==> src/rtl/subset_scan_ctrl_if.sv <==
// rtl/subset_scan_ctrl_if.sv - config, evaluator and row-stream signals of the subset scan controller
// active_count is present only when SUBSET_SCAN_POPCOUNT_EN is defined.
interface subset_scan_ctrl_if #(
    parameter int GRID_W  = 16,
    parameter int COUNT_W = 11
);
    logic              cfg_valid;
    logic              cfg_ready;
    logic [23:0]       cfg_central;
    logic [23:0]       cfg_radius_sq;
    logic [1:0]        cfg_mode;
    logic [23:0]       eval_central;
    logic [23:0]       eval_radius_sq;
    logic [1:0]        eval_mode;
    logic [4:0]        eval_x;
    logic [4:0]        eval_y;
    logic              eval_activated;
    logic              row_valid;
    logic              row_ready;
    logic [GRID_W-1:0] row_data;
    logic [4:0]        row_index;
    logic              frame_done;
    logic              busy;
`ifdef SUBSET_SCAN_POPCOUNT_EN
    logic [COUNT_W-1:0] active_count;
`endif

    modport master (
`ifdef SUBSET_SCAN_POPCOUNT_EN
        input  active_count,
`endif
        output cfg_valid, cfg_central, cfg_radius_sq, cfg_mode, eval_activated, row_ready,
        input  cfg_ready, eval_central, eval_radius_sq, eval_mode, eval_x, eval_y,
        input  row_valid, row_data, row_index, frame_done, busy
    );

    modport slave (
`ifdef SUBSET_SCAN_POPCOUNT_EN
        output active_count,
`endif
        input  cfg_valid, cfg_central, cfg_radius_sq, cfg_mode, eval_activated, row_ready,
        output cfg_ready, eval_central, eval_radius_sq, eval_mode, eval_x, eval_y,
        output row_valid, row_data, row_index, frame_done, busy
    );
endinterface

==> src/rtl/subset_scan_ctrl.sv <==
// rtl/subset_scan_ctrl.sv - frame-scan sequencer sweeping the subset evaluator and emitting packed rows
// Optional per-frame activated-pixel counter enabled by SUBSET_SCAN_POPCOUNT_EN.
module subset_scan_ctrl #(
    parameter int GRID_W  = 16,
    parameter int GRID_H  = 16,
    parameter int COUNT_W = 11
) (
    input  logic                clk,
    input  logic                rst_n,
    subset_scan_ctrl_if.slave   bus
);
    typedef enum logic [1:0] {IDLE, SCAN, EMIT} state_t;

    localparam logic [4:0] X_LAST = 5'(GRID_W - 1);
    localparam logic [4:0] Y_LAST = 5'(GRID_H - 1);

    state_t            state_q, state_d;
    logic [4:0]        x_q, x_d;
    logic [4:0]        y_q, y_d;
    logic [GRID_W-1:0] row_sr_q, row_sr_d;
    logic [GRID_W-1:0] row_data_q, row_data_d;
    logic [4:0]        row_index_q, row_index_d;
    logic              row_valid_q, row_valid_d;
    logic              frame_done_q, frame_done_d;
    logic [23:0]       central_q, central_d;
    logic [23:0]       radius_sq_q, radius_sq_d;
    logic [1:0]        mode_q, mode_d;
`ifdef SUBSET_SCAN_POPCOUNT_EN
    logic [COUNT_W-1:0] count_q, count_d;
`endif

    always_comb begin
        state_d      = state_q;
        x_d          = x_q;
        y_d          = y_q;
        row_sr_d     = row_sr_q;
        row_data_d   = row_data_q;
        row_index_d  = row_index_q;
        row_valid_d  = row_valid_q;
        frame_done_d = 1'b0;
        central_d    = central_q;
        radius_sq_d  = radius_sq_q;
        mode_d       = mode_q;
`ifdef SUBSET_SCAN_POPCOUNT_EN
        count_d      = count_q;
`endif
        case (state_q)
            IDLE: begin
                if (bus.cfg_valid) begin
                    central_d   = bus.cfg_central;
                    radius_sq_d = bus.cfg_radius_sq;
                    mode_d      = bus.cfg_mode;
                    x_d         = '0;
                    y_d         = '0;
                    row_sr_d    = '0;
`ifdef SUBSET_SCAN_POPCOUNT_EN
                    count_d     = '0;
`endif
                    state_d     = SCAN;
                end
            end
            SCAN: begin
                for (int i = 0; i < GRID_W; i++) begin
                    if (x_q == 5'(i)) row_sr_d[i] = bus.eval_activated;
                end
`ifdef SUBSET_SCAN_POPCOUNT_EN
                if (bus.eval_activated) count_d = count_q + {{(COUNT_W-1){1'b0}}, 1'b1};
`endif
                // The last pixel's bit is folded in on the same edge the row is published.
                if (x_q == X_LAST) begin
                    x_d         = '0;
                    row_data_d  = row_sr_d;
                    row_index_d = y_q;
                    row_valid_d = 1'b1;
                    state_d     = EMIT;
                end else begin
                    x_d = x_q + 5'd1;
                end
            end
            EMIT: begin
                if (bus.row_ready) begin
                    row_valid_d = 1'b0;
                    if (y_q == Y_LAST) begin
                        y_d          = '0;
                        frame_done_d = 1'b1;
                        state_d      = IDLE;
                    end else begin
                        y_d     = y_q + 5'd1;
                        state_d = SCAN;
                    end
                end
            end
            default: state_d = IDLE;
        endcase
    end

    always_ff @(posedge clk or negedge rst_n) begin
        if (!rst_n) begin
            state_q      <= IDLE;
            x_q          <= '0;
            y_q          <= '0;
            row_sr_q     <= '0;
            row_data_q   <= '0;
            row_index_q  <= '0;
            row_valid_q  <= 1'b0;
            frame_done_q <= 1'b0;
            central_q    <= '0;
            radius_sq_q  <= '0;
            mode_q       <= '0;
`ifdef SUBSET_SCAN_POPCOUNT_EN
            count_q      <= '0;
`endif
        end else begin
            state_q      <= state_d;
            x_q          <= x_d;
            y_q          <= y_d;
            row_sr_q     <= row_sr_d;
            row_data_q   <= row_data_d;
            row_index_q  <= row_index_d;
            row_valid_q  <= row_valid_d;
            frame_done_q <= frame_done_d;
            central_q    <= central_d;
            radius_sq_q  <= radius_sq_d;
            mode_q       <= mode_d;
`ifdef SUBSET_SCAN_POPCOUNT_EN
            count_q      <= count_d;
`endif
        end
    end

    assign bus.cfg_ready      = (state_q == IDLE);
    assign bus.busy           = (state_q != IDLE);
    assign bus.eval_central   = central_q;
    assign bus.eval_radius_sq = radius_sq_q;
    assign bus.eval_mode      = mode_q;
    assign bus.eval_x         = x_q;
    assign bus.eval_y         = y_q;
    assign bus.row_valid      = row_valid_q;
    assign bus.row_data       = row_data_q;
    assign bus.row_index      = row_index_q;
    assign bus.frame_done     = frame_done_q;
`ifdef SUBSET_SCAN_POPCOUNT_EN
    assign bus.active_count   = count_q;
`endif
endmodule

==> src/flat_wrapper.sv <==
// flat-port wrapper written by rule: the top's interface ports become plain ports
module subset_scan_ctrl_flat 
#(
    parameter int GRID_W  = 16,
    parameter int GRID_H  = 16,
    parameter int COUNT_W = 11
)
  (clk, rst_n, bus_cfg_valid, bus_cfg_central, bus_cfg_radius_sq, bus_cfg_mode, bus_eval_activated, bus_row_ready, bus_cfg_ready, bus_eval_central, bus_eval_radius_sq, bus_eval_mode, bus_eval_x, bus_eval_y, bus_row_valid, bus_row_data, bus_row_index, bus_frame_done, bus_busy);
  subset_scan_ctrl_if #(.GRID_W(GRID_W), .COUNT_W(COUNT_W)) bus_i ();
  input  logic clk;
  input  logic rst_n;
  input wire logic [$bits(bus_i.cfg_valid)-1:0] bus_cfg_valid;
  input wire logic [$bits(bus_i.cfg_central)-1:0] bus_cfg_central;
  input wire logic [$bits(bus_i.cfg_radius_sq)-1:0] bus_cfg_radius_sq;
  input wire logic [$bits(bus_i.cfg_mode)-1:0] bus_cfg_mode;
  input wire logic [$bits(bus_i.eval_activated)-1:0] bus_eval_activated;
  input wire logic [$bits(bus_i.row_ready)-1:0] bus_row_ready;
  output wire logic [$bits(bus_i.cfg_ready)-1:0] bus_cfg_ready;
  output wire logic [$bits(bus_i.eval_central)-1:0] bus_eval_central;
  output wire logic [$bits(bus_i.eval_radius_sq)-1:0] bus_eval_radius_sq;
  output wire logic [$bits(bus_i.eval_mode)-1:0] bus_eval_mode;
  output wire logic [$bits(bus_i.eval_x)-1:0] bus_eval_x;
  output wire logic [$bits(bus_i.eval_y)-1:0] bus_eval_y;
  output wire logic [$bits(bus_i.row_valid)-1:0] bus_row_valid;
  output wire logic [$bits(bus_i.row_data)-1:0] bus_row_data;
  output wire logic [$bits(bus_i.row_index)-1:0] bus_row_index;
  output wire logic [$bits(bus_i.frame_done)-1:0] bus_frame_done;
  output wire logic [$bits(bus_i.busy)-1:0] bus_busy;
  assign bus_i.cfg_valid = bus_cfg_valid;
  assign bus_i.cfg_central = bus_cfg_central;
  assign bus_i.cfg_radius_sq = bus_cfg_radius_sq;
  assign bus_i.cfg_mode = bus_cfg_mode;
  assign bus_i.eval_activated = bus_eval_activated;
  assign bus_i.row_ready = bus_row_ready;
  assign bus_cfg_ready = bus_i.cfg_ready;
  assign bus_eval_central = bus_i.eval_central;
  assign bus_eval_radius_sq = bus_i.eval_radius_sq;
  assign bus_eval_mode = bus_i.eval_mode;
  assign bus_eval_x = bus_i.eval_x;
  assign bus_eval_y = bus_i.eval_y;
  assign bus_row_valid = bus_i.row_valid;
  assign bus_row_data = bus_i.row_data;
  assign bus_row_index = bus_i.row_index;
  assign bus_frame_done = bus_i.frame_done;
  assign bus_busy = bus_i.busy;
  subset_scan_ctrl #(.GRID_W(GRID_W), .GRID_H(GRID_H), .COUNT_W(COUNT_W)) u_core (.clk(clk), .rst_n(rst_n), .bus(bus_i));
endmodule
==> config.mk <==
export PLATFORM = ihp-sg13g2
export DESIGN_NAME = subset_scan_ctrl_flat
export DESIGN_NICKNAME = d
export VERILOG_FILES = /design/src/rtl/subset_scan_ctrl_if.sv /design/src/rtl/subset_scan_ctrl.sv /design/src/flat_wrapper.sv
export SDC_FILE = /design/constraint.sdc
export NUM_CORES = 1
export LEC_CHECK = 0
export BUFFER_PORTS_ARGS = -buffer_cell sg13g2_buf_2
export CORE_MARGIN = 20
export CORE_UTILIZATION = 45
export CTS_CLUSTER_SIZE = 5
export DETAILED_ROUTE_END_ITERATION = 8
export PLACE_DENSITY = 0.76
export RECOVER_POWER = 100
export SYNTH_ARGS = -nofsm -noshare
export SYNTH_HDL_FRONTEND = slang
export SYNTH_SLANG_ARGS = --single-unit
==> constraint.sdc <==
create_clock -name clk -period 1.4 [get_ports clk]
set_clock_uncertainty 0.1 [all_clocks]
set_input_delay 0 -clock clk [delete_from_list [all_inputs] [get_ports clk]]
set_output_delay 0 -clock clk [all_outputs]
set_load 0.01 [all_outputs]
==> ihp-sg13g2_excerpts/config.mk <==
# From ihp-sg13g2/config.mk (excerpt)
# The design's config.mk overrides what is set with ?=.
export DONT_USE_CELLS += \
sg13g2_lgcp_1 \
sg13g2_sighold \
sg13g2_slgcp_1 \
sg13g2_dfrbp_2
export CORE_MARGIN ?= 17.5
export PLACE_DENSITY ?= 0.65
export MIN_ROUTING_LAYER    ?= Metal2
export MAX_ROUTING_LAYER    ?= Metal5
==> ihp-sg13g2_excerpts/tech.lef <==
# From ihp-sg13g2/lef/sg13g2_tech.lef (excerpt)
LAYER Metal2
  TYPE ROUTING ;
  DIRECTION VERTICAL ;
  PITCH 0.48 ;
  WIDTH 0.20 ;
END Metal2
LAYER Metal3
  TYPE ROUTING ;
  DIRECTION HORIZONTAL ;
  PITCH 0.42 ;
  WIDTH 0.20 ;
END Metal3
LAYER Metal4
  TYPE ROUTING ;
  DIRECTION VERTICAL ;
  PITCH 0.48 ;
  WIDTH 0.20 ;
END Metal4
LAYER Metal5
  TYPE ROUTING ;
  DIRECTION HORIZONTAL ;
  PITCH 0.42 ;
  WIDTH 0.20 ;
END Metal5
# From ihp-sg13g2/lef/sg13g2_stdcell.lef (excerpt)
SITE CoreSite
  CLASS CORE ;
  SIZE 0.48 BY 3.78 ;
END CoreSite
==> ihp-sg13g2_excerpts/setRC.tcl <==
# From ihp-sg13g2/setRC.tcl (excerpt)
# kohm/um and pF/um, for estimates until the routed wires are extracted.
set_layer_rc -layer Metal2 -resistance 2.53519E-03 -capacitance 1.69121E-04
set_layer_rc -layer Metal3 -resistance 1.54329E-03 -capacitance 1.82832E-04
set_layer_rc -layer Metal4 -resistance 6.31424E-04 -capacitance 1.66454E-04
set_layer_rc -layer Metal5 -resistance 6.84051E-04 -capacitance 8.57431E-05
set_wire_rc -signal -resistance 2.07259E-03 -capacitance 1.73072E-04
set_wire_rc -clock -resistance 2.48603E-03 -capacitance 1.44812E-04
==> ihp-sg13g2_excerpts/cells.lib <==
/* Excerpt of the cell library that the flow read, with its values unchanged. It holds, for a
   selection of cell families, the type with the most total area after synthesis (run 1). It also
   covers part of the worst setup path after layout (run 1). Some of that path's arcs have their
   delay table, with only the index points near the path's slews and loads. Of an arc's conditions,
   only those that set its delay on the path are kept. Further tables are examples, with their first
   few index points only. Other cells, attributes and tables are omitted. */
/* ihp-sg13g2/lib/sg13g2_stdcell_typ_1p20V_25C.lib */
library (sg13g2_stdcell_typ_1p20V_25C) {
  delay_model : table_lookup;
  capacitive_load_unit (1,pf);
  leakage_power_unit : "1pW";
  time_unit : "1ns";
  voltage_unit : "1V";
  nom_temperature : 25;
  nom_voltage : 1.2;
  operating_conditions (sg13g2_stdcell_typ_1p20V_25C) {
    process : 1;
    temperature : 25;
    voltage : 1.2;
  }
  power_lut_template (POWER_7x7ds1) {
    variable_1 : input_transition_time;
    variable_2 : total_output_net_capacitance;
  }
  lu_table_template (TIMING_DELAY_7x7ds1) {
    variable_1 : input_net_transition;
    variable_2 : total_output_net_capacitance;
  }
  power_lut_template (passive_POWER_7x1ds1) {
    variable_1 : input_transition_time;
  }
  cell (sg13g2_a21o_1) {
    area : 12.7008;
    cell_leakage_power : 158.296;
    pin (X) {
      direction : "output";
      function : "((A1*A2)+B1)";
      max_capacitance : 0.3;
    }
    pin (A1) {
      direction : "input";
      capacitance : 0.00271758;
      rise_capacitance : 0.00270998;
      fall_capacitance : 0.00272519;
    }
    pin (A2) {
      direction : "input";
      capacitance : 0.00280734;
      rise_capacitance : 0.00285139;
      fall_capacitance : 0.00276328;
    }
    pin (B1) {
      direction : "input";
      capacitance : 0.00263163;
      rise_capacitance : 0.00269596;
      fall_capacitance : 0.00256731;
    }
  }
  cell (sg13g2_buf_1) {
    area : 7.2576;
    pin (X) {
      direction : "output";
      function : "A";
      max_capacitance : 0.3;
      timing () {
        related_pin : "A";
        timing_sense : positive_unate;
        timing_type : combinational;
        cell_rise (TIMING_DELAY_7x7ds1) {
          index_1 ("0.0186, 0.0966, 0.174");
          index_2 ("0.001, 0.0234, 0.039, 0.0648");
          values ( \
            "0.0497009, 0.115315, 0.158891, 0.230819", \
            "0.0829743, 0.149228, 0.192875, 0.26469", \
            "0.103788, 0.170779, 0.214343, 0.286279" \
          );
        }
      }
    }
    pin (A) {
      direction : "input";
      capacitance : 0.00226339;
      rise_capacitance : 0.00229273;
      fall_capacitance : 0.00223405;
    }
  }
  cell (sg13g2_dfrbpq_1) {
    area : 48.9888;
    cell_leakage_power : 510.516;
    pin (Q) {
      direction : "output";
      function : "IQ";
      max_capacitance : 0.3;
      timing () {
        related_pin : "CLK";
        timing_sense : non_unate;
        timing_type : rising_edge;
        cell_rise (TIMING_DELAY_7x7ds1) {
          index_1 ("0.0186, 0.0966");
          index_2 ("0.001, 0.0234, 0.039");
          values ( \
            "0.156312, 0.221556, 0.264872", \
            "0.193883, 0.259702, 0.303134" \
          );
        }
      }
    }
    pin (CLK) {
      direction : "input";
      capacitance : 0.00276968;
      rise_capacitance : 0.00296935;
      fall_capacitance : 0.00253673;
      internal_power () {
        rise_power (passive_POWER_7x1ds1) {
          index_1 ("0.0186, 0.0966");
          values ( \
            "0.0110468, 0.0106605" \
          );
        }
      }
    }
    pin (D) {
      direction : "input";
      capacitance : 0.00141962;
      rise_capacitance : 0.00140953;
      fall_capacitance : 0.00142972;
    }
    pin (RESET_B) {
      direction : "input";
      capacitance : 0.00508666;
      rise_capacitance : 0.00509659;
      fall_capacitance : 0.00507838;
    }
    ff (IQ,IQN) {
      clear : "RESET_B'";
      clocked_on : "CLK";
      next_state : "D";
    }
  }
  cell (sg13g2_mux2_1) {
    area : 18.144;
    cell_leakage_power : 246.339;
    pin (X) {
      direction : "output";
      function : "(!S*A0)+(S*A1)";
      max_capacitance : 0.3;
      timing () {
        related_pin : "S";
        timing_sense : negative_unate;
        timing_type : combinational;
        when : "(A0 * !A1)";
        cell_fall (TIMING_DELAY_7x7ds1) {
          index_1 ("0.174, 0.3294, 0.6408");
          index_2 ("0.001, 0.0234, 0.039");
          values ( \
            "0.193266, 0.259153, 0.295551", \
            "0.223782, 0.289763, 0.326061", \
            "0.268417, 0.334422, 0.370815" \
          );
        }
      }
      internal_power () {
        related_pin : "S";
        rise_power (POWER_7x7ds1) {
          index_1 ("0.0186, 0.0966");
          index_2 ("0.001, 0.0234");
          values ( \
            "0.00907677, 0.00945737", \
            "0.00898543, 0.00934673" \
          );
        }
      }
    }
    pin (A0) {
      direction : "input";
      capacitance : 0.00278055;
      rise_capacitance : 0.00282301;
      fall_capacitance : 0.00273808;
    }
    pin (A1) {
      direction : "input";
      capacitance : 0.00288461;
      rise_capacitance : 0.0029269;
      fall_capacitance : 0.00284232;
    }
    pin (S) {
      direction : "input";
      capacitance : 0.00505031;
      rise_capacitance : 0.00509659;
      fall_capacitance : 0.00500403;
    }
  }
  cell (sg13g2_nand3b_1) {
    area : 12.7008;
    pin (Y) {
      direction : "output";
      function : "!(!A_N*B*C)";
      max_capacitance : 0.3;
      timing () {
        related_pin : "B";
        timing_sense : negative_unate;
        timing_type : combinational;
        cell_fall (TIMING_DELAY_7x7ds1) {
          index_1 ("0.0186, 0.0966, 0.174");
          index_2 ("0.001, 0.0234");
          values ( \
            "0.0562315, 0.19242", \
            "0.0810279, 0.225939", \
            "0.0980159, 0.25704" \
          );
        }
      }
    }
    pin (A_N) {
      direction : "input";
      capacitance : 0.00222256;
      rise_capacitance : 0.00225252;
      fall_capacitance : 0.00219259;
    }
    pin (B) {
      direction : "input";
      capacitance : 0.00297309;
      rise_capacitance : 0.00307879;
      fall_capacitance : 0.00286738;
    }
    pin (C) {
      direction : "input";
      capacitance : 0.00298984;
      rise_capacitance : 0.00311115;
      fall_capacitance : 0.00286853;
    }
  }
  cell (sg13g2_nor3_2) {
    area : 16.3296;
    pin (Y) {
      direction : "output";
      function : "!(A+B+C)";
      max_capacitance : 0.6;
      timing () {
        related_pin : "A";
        timing_sense : negative_unate;
        timing_type : combinational;
        cell_rise (TIMING_DELAY_7x7ds1) {
          index_1 ("0.0186, 0.0966, 0.174");
          index_2 ("0.001, 0.0468");
          values ( \
            "0.0698204, 0.274513", \
            "0.0948904, 0.301871", \
            "0.109775, 0.323608" \
          );
        }
      }
    }
    pin (A) {
      direction : "input";
      capacitance : 0.00575969;
      rise_capacitance : 0.00569391;
      fall_capacitance : 0.00582547;
    }
    pin (B) {
      direction : "input";
      capacitance : 0.0057518;
      rise_capacitance : 0.00575015;
      fall_capacitance : 0.00575344;
    }
    pin (C) {
      direction : "input";
      capacitance : 0.00557185;
      rise_capacitance : 0.00574315;
      fall_capacitance : 0.00540054;
    }
  }
  cell (sg13g2_o21ai_1) {
    area : 9.072;
    cell_leakage_power : 126.64;
    pin (Y) {
      direction : "output";
      function : "!((A1+A2)*B1)";
      max_capacitance : 0.3;
    }
    pin (A1) {
      direction : "input";
      capacitance : 0.00337155;
      rise_capacitance : 0.00346418;
      fall_capacitance : 0.00327892;
    }
    pin (A2) {
      direction : "input";
      capacitance : 0.0033406;
      rise_capacitance : 0.00352754;
      fall_capacitance : 0.00315366;
    }
    pin (B1) {
      direction : "input";
      capacitance : 0.00320963;
      rise_capacitance : 0.00329962;
      fall_capacitance : 0.00311964;
    }
  }
}
== Word-level counts from Yosys, hierarchy flattened ==
Cells that the tools add are included.
Storage, ports and cells
  register bits: 101
  bits of input ports: 55
  logic and storage cells: 81
Cells by class
  $add $sub $neg: 2
  eq/ne operators: 21
  muxes and demuxes: 35
  reduce and logical (&&, ||, !) cells: 12
Operator list (count)
  == test 5 x 4 -> 1 bit (second input constant): 9
  case mux 16 bit (2 select lines): 1
  2-to-1 mux 1 bit: 22
  == test 5 x 3 -> 1 bit (second input constant): 4
  2-to-1 mux 5 bit: 4
  case mux 5 bit (2 select lines): 2
  2-to-1 mux 16 bit: 1
  adder 5 x 1 -> 5 bit (second input constant): 2
  == test 5 x 2 -> 1 bit (second input constant): 2
  AND reduction 3 bit: 3
  nonzero test 2 bit: 4
  2-to-1 mux 2 bit: 3
  case mux 2 bit (3 select lines): 1
  AND reduction 2 bit: 3
  == test 5 x 1 -> 1 bit (second input constant): 1
  zero test 5 bit: 1
  inequality test 2 bit (second input constant): 2
  == test 2 x 1 -> 1 bit (second input constant): 1
  == test 2 bit (second input constant): 1
  zero test 2 bit: 1
  inequality test 2 x 1 -> 1 bit (second input constant): 1
  case mux 1 bit (2 select lines): 1

== Logic depth before layout (Yosys ltp) ==
Gate-level depths: netlist (run 1).
  word-level depth: 4
  mapped depth: 7

== Worst setup path before layout (run 1) ==
Ideal clock, no wire load.
  kind: reg-to-reg
  start point: reg u_core.x_q[1] (netlist: u_core.bus.eval_x[1])
  end point: reg u_core.row_index_q[0] (netlist: u_core.bus.row_index[0])
  library setup time: 0.122 ns
  arrival time: 1.021 ns
  setup slack: 0.157 ns
  cell stages (with the launch flop): 7
  period minus slack after synthesis: 1.243 ns
  path through: dfrbpq_1 buf_8 nand3b_1 buf_2 nor3_2 buf_8 mux2_1
On the way
  cells in the longest elaborated chain, start to end: 2
Ends and longest elaborated chain
  start: declaration: RTL line subset_scan_ctrl.sv:18  | logic [4:0] x_q, x_d;
  start signal: assignment: RTL line subset_scan_ctrl.sv:100  | x_q <= '0;
  start signal: assignment: RTL line subset_scan_ctrl.sv:115  | x_q <= x_d;
  == test 5 x 4 -> 1 bit: RTL line subset_scan_ctrl.sv:70  | if (x_q == X_LAST) begin
  AND reduction 2 bit (no source line)
  end signal: assignment: RTL line subset_scan_ctrl.sv:119  | row_index_q <= row_index_d;
  end: declaration: RTL line subset_scan_ctrl.sv:22  | logic [4:0] row_index_q, row_index_d;
Every way passes these cells.
A chain may end at the register's enable or synchronous reset.

== Worst setup path after layout (run 1) ==
  start point: reg u_core.x_q[0] (netlist: u_core.bus.eval_x[0])
  end point: reg u_core.row_data_q[7] (netlist: u_core.bus.row_data[7])
On the way
  cells in the longest elaborated chain, start to end: 2
Ends and longest elaborated chain
  == test 5 x 3 -> 1 bit / == test 5 x 4 -> 1 bit (equally long branches): RTL line subset_scan_ctrl.sv:64, subset_scan_ctrl.sv:70
  2-to-1 mux 1 bit / AND reduction 2 bit (equally long branches)
  end signal: assignment: RTL line subset_scan_ctrl.sv:118  | row_data_q <= row_data_d;
  end: declaration: RTL line subset_scan_ctrl.sv:21  | logic [GRID_W-1:0] row_data_q, row_data_d;
Several ways; a longest one is shown, not always the timed one.

== Cells and area after synthesis (run 1), for the excerpt's cell types ==
Instances and area
  dfrbpq_1: count 100, total area 4898.9 µm²
  mux2_1: count 63, total area 1143.1 µm²
  o21ai_1: count 33, total area 299.4 µm²
  a21o_1: count 18, total area 228.6 µm²
  buf_1: count 6, total area 43.5 µm²
  nand3b_1: count 2, total area 25.4 µm²
  nor3_2: count 1, total area 16.3 µm²
  other types (18): count 117, total area 1041.4 µm²
  total: count 340, total area 7696.6 µm²

== Slew, load and delay along the final worst setup path (run 1) ==
Loads are pin plus wire capacitance. Wire resistance can move a delay away from a plain table lookup.
Start of the path
  kind: reg-to-reg
  launch clock arrival: 0.3365 ns
Arc by arc
  dfrbpq_1: pins CLK to Q, transitions rise to rise, wire delay to the input 0.0000 ns, input transition 0.0371 ns, load capacitance 0.0348 pF, arc delay 0.2622 ns, arrival at the output 0.5987 ns
  nand3b_1: pins B to Y, transitions rise to fall, wire delay to the input 0.0003 ns, input transition 0.1464 ns, load capacitance 0.0095 pF, arc delay 0.1502 ns, arrival at the output 0.7491 ns
  nor3_2: pins A to Y, transitions fall to rise, wire delay to the input 0.0000 ns, input transition 0.1158 ns, load capacitance 0.0083 pF, arc delay 0.1317 ns, arrival at the output 0.8808 ns
  buf_1: pins A to X, transitions rise to rise, wire delay to the input 0.0001 ns, input transition 0.0976 ns, load capacitance 0.0170 pF, arc delay 0.1305 ns, arrival at the output 1.0114 ns
  buf_1: pins A to X, transitions rise to rise, wire delay to the input 0.0002 ns, input transition 0.0780 ns, load capacitance 0.0433 pF, arc delay 0.1964 ns, arrival at the output 1.2080 ns
  mux2_1: pins S to X, transitions rise to fall, wire delay to the input 0.0006 ns, input transition 0.1812 ns, load capacitance 0.0020 pF, arc delay 0.1977 ns, arrival at the output 1.4062 ns
End of the path
  arrival time: 1.4062 ns
  data required time: 1.5191 ns
  setup slack: 0.1129 ns

==> flow_summary_export.csv, run 1 <==
group,metric,value,unit
outcome,outcome,"finished with violations",
outcome,violations,"fanout limit",
route,drc,0,
pwr,power_density,953,nW/um^2
critical_path,required,1520,ps
place,portBuffers,139,
critical_path,r2r_slack,110,ps
floorplanning,core_area,16300,um^2
critical_path,cp.depth,5,
floorplanning,die-area,29200,um^2
logic_synthesis,syn_inst,340,
cts,cts_made_buffers,17,
job,cap_violations,0,
place,dp_hpwl,12000,um
route,wl_metal2,9050,um
timing,clock.fmax,0.777,GHz
route,postRouteAntennaNets,0,
floorplanning,die_h,171,um
cts,cts_tree,"done",
cts,htreeDepth,4,
grt,grt_pass1_vias,3422,
critical_path,crit_arrival,1410,ps
route,highest_layer,"Metal4",
critical_path,cp_num_buf_inv,2,
critical_path,r2r-end,"u_core.bus.row_data[7]$_DFFE_PN0P_",
layout,nFillCells,805,
grt,grt_pass1_wl,24000,um
floorplanning,io_pins,140,
pwr,p_leak,448,nW
logic_synthesis,synthFlopType,"dfrbpq_1",
layout,fin_nets,641,
logic_synthesis,ys_types,25,
route,vias,3288,
route,wl_metal3,6830,um
critical_path,slowest_stage,"dfrbpq_1",
min_path,hp-start,"bus_cfg_radius_sq[15]",
cts,clockRootBuffer,"buf_4",
timing,finalSetupViolCount,0,
layout,finish.utilization,63.4,%
grt,antenna_found_initial,0,
pwr,peakVddDrop,14.3,mV
timing,drv_fanout,1,
critical_path,cp-start-kind,"flip-flop",
critical_path,cp-startpoint,"u_core.bus.eval_x[0]$_DFFE_PN0P_",
critical_path,cp_common_cell,"buf_1",
timing,period_needed,1290,ps
cts,path_clk_slew,40,ps
timing,tns,0,ps
critical_path,worstReg2RegStart,"u_core.bus.eval_x[0]$_DFFE_PN0P_",
floorplanning,fp-row-count,33,
floorplanning,tap_cells,0,
route,route.final.wire_length,16000,um
route,viasPerCell,5.52,
route,drt-wirelength-per-cell,26.9,um
critical_path,reg2reg_depth,5,
logic_synthesis,synthTopCellsByArea,"dfrbpq_1 64%, mux2_1 15%, o21ai_1 3.9%",
route,drt-pass1-iter-count,4,
timing,timing.final.crit_share,91.9,%
logic_synthesis,ys_ff_latch,100,
grt,grt_start_max_net_pins,17,
critical_path,cp-endpoint,"u_core.bus.row_data[7]$_DFFE_PN0P_",
cts,cts.path.max_buffers,2,
layout,drive_above_1_share,12.6,%
floorplanning,start_util,47.3,%
critical_path,critPathTopFamily,"buffers and inverters",
cts,hold_buffers,54,
layout,diodes,0,
timing,worst_pin_slew,252,ps
cts,clk_latency,340,ps
cts,postCtsSetupBuffers,0,
min_path,hold_path.class,"primary input to flip-flop",
logic_synthesis,synth_top_area_share,63.6,%
critical_path,setup.worst_path.end_class,"flip-flop",
critical_path,crit_type,"flip-flop to flip-flop",
logic_synthesis,synthesis.nets,395,
timing,grt_setup_unrepaired,"false",
grt,gr-total-overflow,0,
cts,cts_num_sinks,100,
timing,slew_headroom,89.9,%
critical_path,cp_max_fo,8,
logic_synthesis,syn_area,7700,um^2
timing,worst_slack,113,ps
logic_synthesis,ys_seq_area_share,63.6,%
place,dp_worst_setup_slack,152,ps
logic_synthesis,yosysWarningCount,1,
logic_synthesis,postSynthAreaPerCell,22.6,um^2
critical_path,cp_cell_sequence,"nand3b_1, nor3_2, buf_1, buf_1, mux2_1",
cts,cts_resized,0,
route,drtIter0Drc,167,
route,dr_wl_metal4,155,um
logic_synthesis,yosysTopAreaCell,"dfrbpq_1",
floorplanning,die_x,171,um
timing,hold_viol,0,
layout,syn2layout_area_growth,34.2,%
place,gp_congestion,0.510,
critical_path,critPathMaxStageDelay,260,ps
grt,grt_usage,7.41,%
timing,final_max_slew_viol_count,0,
Yosys cell counts (all sizes together), types with 3 or more instances:
library cell	count
buf	18
a21o	18
nor2	12
nor2b	9
nand2b	8
o21ai	33
inv	17
nand2	12
xnor2	3
nor3	9
dfrbpq	100
nand3	16
a21oi	6
mux2	63
and2	5
layer usage:
metal | up-vias | track usage [%]
Metal5 | - | 0
Metal4 | 0 | 0
Metal3 | 37 | 11.2
Metal2 | 1490 | 19.4
Metal1 | 1761 | -
worst reg2reg max path, stage delays in order (launching register included):
cell      delay (ps)
dfrbpq_1         260
nand3b_1         150
nor3_2           130
buf_1            130
buf_1            200
mux2_1           200
layout make-up:
| class | instances | area [um^2] | share of cell area [%] |
|---|---|---|---|
| multi-input combinational | 205 | 2510 | 24.3 |
| sequential | 100 | 4900 | 47.4 |
| clock buffer | 17 | 392 | 3.79 |
| inverter | 17 | 92.5 | 0.896 |
| clock inverter | 12 | 65.3 | 0.632 |
| timing repair buffer | 245 | 2370 | 23.0 |
worst min-delay path by stage:
stage / endpoint / slack [ps] / cells past startpoint
after global routing: u_core.bus.eval_radius_sq[16]$_DFFE_PN0P_ / 90 / 3
after detailed placement: u_core.bus.eval_central[16]$_DFFE_PN0P_ / 90 / 2
after floorplan: u_core.bus.eval_central[0]$_DFFE_PN0P_ / -3 / 0
after CTS: u_core.bus.eval_radius_sq[15]$_DFFE_PN0P_ / 90 / 3
after global placement: u_core.bus.eval_central[20]$_DFFE_PN0P_ / 90 / 2
final: u_core.bus.eval_radius_sq[15]$_DFFE_PN0P_ / 110 / 3
cell families (layout without fill, tap and decap cells):
family / Yosys count / count (layout) / share of synthesized area [%]
AOI/OAI and AO/OA: 58 / 58 / 7.71
xor gates and xnor gates: 4 / 4 / 0.754
buffers and inverters: 35 / 291 / 3.75
DFF: 100 / 100 / 63.6
muxes: 63 / 63 / 14.9
and+or+nand+nor: 80 / 80 / 9.29
cells in the final DEF, fill, tap and decap left out, types with 6 or more instances in the layout:
master and instances:
buf_1 134, dfrbpq_1 100, mux2_1 63, buf_2 57, dlygate4sd3_1 54, o21ai_1 33, inv_1 29, a21o_1 18
nand3_1 16, buf_8 16, nor2_1 12, nand2_1 12, nor2b_1 9, nand2b_1 8, nor3_1 8, a21oi_1 6
state kept, by name, indices dropped and copies added (netlist names):
name / cells
u_core.bus.row_data: 16
u_core.bus.row_index: 5
u_core.state_q: 2
u_core.bus.row_valid: 1
u_core.bus.frame_done: 1
u_core.bus.eval_central: 24
u_core.row_sr_q: 15
u_core.bus.eval_mode: 2
u_core.bus.eval_x: 5
u_core.bus.eval_y: 5
u_core.bus.eval_radius_sq: 24
through the flow:
| stage | cells | instance area, um^2 | hold WS (ps) | total power [mW] |
|---|---|---|---|---|
| floorplan | 340 | 7700 | -2.99 | 7.22 |
| global placement | 512 | 9170 | 91.5 | 8.37 |
| detailed placement | 513 | 9180 | 92.7 | 8.44 |
| CTS | 596 | 10500 | 94.6 | 10.1 |
| global route | 596 | 10300 | 88.9 | 10.3 |
| finish | 596 | 10300 | 114 | 9.84 |
where the power goes:
| part | switching [mW] | internal [mW] | total (mW) |
|---|---|---|---|
| Sequential | 0.393 | 5.44 | 5.84 |
| Clock | 0.706 | 0.888 | 1.59 |
| Combinational | 1.19 | 1.22 | 2.41 |
Note: power is estimated with default switching activity, not from simulation.
==> run 2: changes to the inputs <==
--- a/config.mk
+++ b/config.mk
@@ -7,10 +7,10 @@
 export LEC_CHECK = 0
 export BUFFER_PORTS_ARGS = -buffer_cell sg13g2_buf_2
 export CORE_MARGIN = 20
-export CORE_UTILIZATION = 45
+export CORE_UTILIZATION = 52
 export CTS_CLUSTER_SIZE = 5
 export DETAILED_ROUTE_END_ITERATION = 8
-export PLACE_DENSITY = 0.76
+export PLACE_DENSITY = 0.86
 export RECOVER_POWER = 100
 export SYNTH_ARGS = -nofsm -noshare
 export SYNTH_HDL_FRONTEND = slang
==> flow_summary_export.csv, run 2 (synthesis gave the netlist of run 1 again) <==
group,metric,value,unit
critical_path,slowest_stage,"dlygate4sd3_1",
min_path,hold_path.class,"primary input to flip-flop",
timing,hold_viol,0,
layout,syn2layout_area_growth,35.5,%
cts,cts_made_buffers,17,
route,route.final.wire_length,18700,um
timing,worst_slack,75.3,ps
grt,grt_start_max_net_pins,17,
cts,clockRootBuffer,"buf_4",
layout,stdcell_area,10400,um^2
pwr,pwr-share-clk,16.0,%
place,gp_congestion,0.565,
floorplanning,tap_cells,0,
place,dp_hpwl,12100,um
pwr,power_switching,2.46,mW
timing,tns,0,ps
layout,finish.utilization,73.3,%
place,place_area,9180,um^2
layout,fin_nets,643,
pwr,internal_power,7.60,mW
layout,drive_above_1_share,13.5,%
place,dp.cells,508,
floorplanning,io_pins,140,
timing,finalSetupViolCount,0,
cts,path_clk_slew,40,ps
place,portBuffers,139,
route,postRouteAntennaNets,0,
grt,grt_usage,9.48,%
cts,clk_latency,330,ps
layout,layout_common_cells,"128 x buf_1, 100 x dfrbpq_1, 63 x mux2_1",
route,drc,0,
critical_path,cp_cell_sequence,"nor2_1, nand2_2, buf_4, mux2_1, dlygate4sd3_1",
floorplanning,die_h,162,um
cts,cts.path.max_buffers,2,
pwr,power_density,965,nW/um^2
route,drt-pass1-iter-count,4,
timing,worst_pin_slew,406,ps
pwr,combinationalPowerShare,25.4,%
critical_path,crit_arrival,1450,ps
timing,period_needed,1320,ps
timing,final_max_slew_viol_count,0,
route,dr_wl_metal4,1180,um
cts,htreeDepth,4,
critical_path,critPathMaxStageDelay,380,ps
route,wl_metal2,10900,um
grt,gr-total-overflow,0,
route,drt-wirelength-per-cell,31.3,um
floorplanning,core_area,14200,um^2
critical_path,cp-start-kind,"flip-flop",
critical_path,setup.worst_path.end_class,"flip-flop",
timing,timing.final.crit_share,94.6,%
timing,grt_setup_unrepaired,"false",
pwr,p_leak,321,nW
grt,grt_pass1_wl,27200,um
place,dp_worst_setup_slack,152,ps
job,cap_violations,0,
route,vias,3648,
pwr,p_sw_share,24.4,%
grt,grt_pass1_vias,3589,
outcome,violations,"fanout limit",
floorplanning,start_util,54.1,%
floorplanning,die-area,26100,um^2
floorplanning,fp-row-count,31,
route,wl_metal3,6590,um
layout,final_common_cell,"buf_1",
layout,diodes,0,
cts,cts_num_sinks,100,
pwr,power,10.1,mW
cts,cts_tree,"done",
timing,slew_headroom,83.8,%
pwr,peakVddDrop,16.2,mV
timing,hold-worst-slack,121,ps
floorplanning,die_x,162,um
critical_path,cp_max_fo,8,
outcome,outcome,"finished with violations",
critical_path,required,1520,ps
timing,drv_fanout,1,
critical_path,crit_type,"flip-flop to flip-flop",
route,viasPerCell,6.10,
grt,antenna_found_initial,0,
layout,fin_cells,598,
timing,clock.fmax,0.755,GHz
route,drtIter0Drc,327,
critical_path,r2r_slack,80,ps
pwr,seqPwrFrac,58.6,%
[run 2: timing repair]
action	in CTS	in global routing
hold endpoints to repair	74	0
setup endpoints to repair	0	5
hold buffers	56	0
setup buffers	0	5
resized for setup	0	1
[run 2: layer usage]
metal | share of wire (%) | GRT usage (%)
Metal2 | 58 | 28.7
Metal3 | 35 | 11.1
Metal4 | 6.3 | 0.437
Metal5 | 0.16 | 0
[run 2: layout make-up]
cell class              instances  area (um^2)
flip-flops and latches        100         4900
repair buffers                247         2470
inverters                      17         92.5
multi-input cells             205         2510
fillers                       608         3800
clock buffers                  17          392
clock inverters                12         65.3
[run 2: worst max-delay path, delay by kind of cell, from the launching register on]
kind	cells	cell delay, ps
buf+inv	2	480
flops	1	240
mux	1	120
simple gates	2	270
[run 2: final timing paths]
| kind | start | end | depth (start not counted) |
|---|---|---|---|
| max | u_core.state_q[0]$_DFFE_PN0P_ | u_core.bus.eval_central[11]$_DFFE_PN0P_ | 5 |
| min | bus_cfg_radius_sq[18] | u_core.bus.eval_radius_sq[18]$_DFFE_PN0P_ | 3 |
| max reg2reg | u_core.state_q[0]$_DFFE_PN0P_ | u_core.bus.eval_central[11]$_DFFE_PN0P_ | 5 |
| min reg2reg | u_core.row_sr_q[14]$_DFFE_PN0P_ | u_core.bus.row_data[14]$_DFFE_PN0P_ | 2 |
| max in group asynchronous | rst_n | u_core.bus.eval_central[4]$_DFFE_PN0P_ | 4 |
| min in group asynchronous | rst_n | u_core.bus.eval_central[11]$_DFFE_PN0P_ | 2 |
[run 2: power groups by stage]
stage                     registers (mW)  logic, mW  clock network (mW)
after floorplan                     6.00       1.22                   0
after global placement              5.87       2.48                   0
after detailed placement            5.91       2.54                   0
after CTS                           5.87       2.69                1.61
after global routing                5.97       2.78                1.74
final                               5.89       2.56                1.61
==> run 3: changes to the inputs <==
--- a/config.mk
+++ b/config.mk
@@ -11,7 +11,6 @@
 export CTS_CLUSTER_SIZE = 5
 export DETAILED_ROUTE_END_ITERATION = 8
 export PLACE_DENSITY = 0.86
-export RECOVER_POWER = 100
 export SYNTH_ARGS = -nofsm -noshare
 export SYNTH_HDL_FRONTEND = slang
 export SYNTH_SLANG_ARGS = --single-unit
==> flow_summary_export.csv, run 3 (synthesis gave the netlist of run 1 again) <==
group,metric,value,unit
floorplanning,start_util,54.1,%
timing,final_max_slew_viol_count,0,
route,vias,3642,
job,cap_violations,0,
layout,fin_cells,598,
pwr,power_switching,2.50,mW
floorplanning,die-area,26100,um^2
route,wl_metal3,6610,um
critical_path,cp.depth,4,
critical_path,critPathMaxStageDelay,440,ps
floorplanning,tap_cells,0,
cts,cts.path.max_buffers,2,
outcome,violations,"fanout limit",
layout,layout_common_cells,"145 x buf_2, 100 x dfrbpq_1, 63 x mux2_1",
grt,gr-total-overflow,0,
timing,worst_pin_slew,414,ps
floorplanning,core_area,14200,um^2
place,dp.cells,508,
place,dp_hpwl,12100,um
critical_path,cp_cell_sequence,"nor2_1, nand2_2, mux2_1, dlygate4sd3_1",
layout,finish.utilization,74.5,%
critical_path,required,1510,ps
route,drc,0,
place,gp_congestion,0.565,
layout,drive_above_1_share,28.8,%
cts,cts_num_sinks,100,
pwr,pwr-share-clk,15.7,%
timing,period_needed,1330,ps
timing,timing.final.crit_share,94.7,%
layout,diodes,0,
layout,syn2layout_area_growth,37.7,%
pwr,peakVddDrop,18.8,mV
grt,grt_usage,9.48,%
pwr,p_sw_share,24.3,%
layout,fin_nets,643,
cts,cts_made_buffers,17,
timing,hold_viol,0,
route,dr_wl_metal4,1030,um
layout,seq_area,4900,um^2
floorplanning,fp-row-count,31,
timing,grt_setup_unrepaired,"false",
critical_path,slowest_stage,"dlygate4sd3_1",
critical_path,reg2reg_depth,4,
pwr,combinationalPowerShare,26.9,%
grt,antenna_found_initial,0,
floorplanning,io_pins,140,
critical_path,critPathTopFamily,"buffers and inverters",
pwr,seqPwrFrac,57.3,%
critical_path,cp_max_fo,8,
grt,grt_pass1_wl,27200,um
critical_path,cp_num_buf_inv,1,
pwr,p_leak,325,nW
floorplanning,die_x,162,um
floorplanning,die_h,162,um
grt,grt_start_max_net_pins,17,
cts,htreeDepth,4,
timing,tns,0,ps
grt,grt_pass1_vias,3589,
cts,path_clk_slew,40,ps
critical_path,cp-start-kind,"flip-flop",
route,postRouteAntennaNets,0,
min_path,hold_path.class,"primary input to flip-flop",
critical_path,crit_arrival,1430,ps
place,portBuffers,139,
timing,clock.fmax,0.754,GHz
route,route.final.wire_length,18800,um
outcome,outcome,"finished with violations",
pwr,power_density,972,nW/um^2
timing,finalSetupViolCount,0,
layout,nFillCells,543,
cts,clockRootBuffer,"buf_4",
route,wl_metal2,11200,um
layout,final_common_cell,"buf_2",
cts,clk_latency,340,ps
route,drtIter0Drc,302,
route,viasPerCell,6.09,
timing,drv_fanout,1,
route,drt-pass1-iter-count,4,
cts,cts_tree,"done",
min_path,whs_path_depth,3,
layout,multi_input_area,2510,um^2
timing,slew_headroom,83.5,%
critical_path,crit_type,"flip-flop to flip-flop",
route,drt-wirelength-per-cell,31.5,um
pwr,internal_power,7.80,mW
critical_path,setup.worst_path.end_class,"flip-flop",
-- run 3: changes by cell type in the layout (fill, tap and decap cells not counted) --
cell and delta:
buf_4 +1, nor3_2 +1, buf_2 +89, buf_1 -90, nor3_1 -1
-- run 3: final timing paths --
path / endpoint / start / slack [ps]
worst max-delay path: u_core.bus.eval_central[10]$_DFFE_PN0P_ / u_core.state_q[0]$_DFFE_PN0P_ / 70
worst min-delay path: u_core.bus.eval_radius_sq[18]$_DFFE_PN0P_ / bus_cfg_radius_sq[18] / 120
worst max register to register: u_core.bus.eval_central[10]$_DFFE_PN0P_ / u_core.state_q[0]$_DFFE_PN0P_ / 70
worst min register to register: u_core.bus.row_data[14]$_DFFE_PN0P_ / u_core.row_sr_q[14]$_DFFE_PN0P_ / 200
max in group asynchronous: u_core.bus.eval_central[4]$_DFFE_PN0P_ / rst_n / 490
min in group asynchronous: u_core.bus.eval_central[11]$_DFFE_PN0P_ / rst_n / 220
-- run 3: cell type report --
class | count | share of cell area (%)
flip-flops and latches | 100 | 46.2
repair buffers | 247 | 24.9
multi-input cells | 205 | 23.7
clock buffers | 17 | 3.70
inverters | 17 | 0.873
clock inverters | 12 | 0.616
-- run 3: worst min-delay path, cell delays in order --
cell           delay, ps
dlygate4sd3_1        340
buf_2                 70
mux2_1                80
-- run 3: repair_timing --
action,in CTS,in global routing
setup endpoints to repair,0,5
setup buffers,0,5
hold endpoints to repair,74,0
hold buffers,56,0
resized for setup,0,1
-- run 3: layer usage --
layer	up-vias	share of wire, %	track usage [%]
Metal1	1773	-	-
Metal2	1729	59	28.7
Metal3	137	35	11.1
Metal4	3	5.5	0.437
Metal5	-	0.085	0
-- run 3: metrics by stage --
stage / hold slack (ps) / power (mW) / setup slack, ps / instance area (um^2)
final: 117 / 10.3 / 74.2 / 10600
after global routing: 102 / 10.7 / 18.4 / 10600
after CTS: 103 / 10.2 / 24.2 / 10500
after detailed placement: 92.6 / 8.45 / 152 / 9180
after global placement: 91.8 / 8.35 / 214 / 9180
after floorplan: -2.99 / 7.22 / 157 / 7700
-- run 3: power groups by stage --
stage,Clock [mW],Combinational (mW),Sequential [mW]
detailed placement,0,2.54,5.91
finish,1.62,2.78,5.91
CTS,1.61,2.69,5.87
global route,1.74,2.97,5.98
floorplan,0,1.22,6.00
global placement,0,2.48,5.87
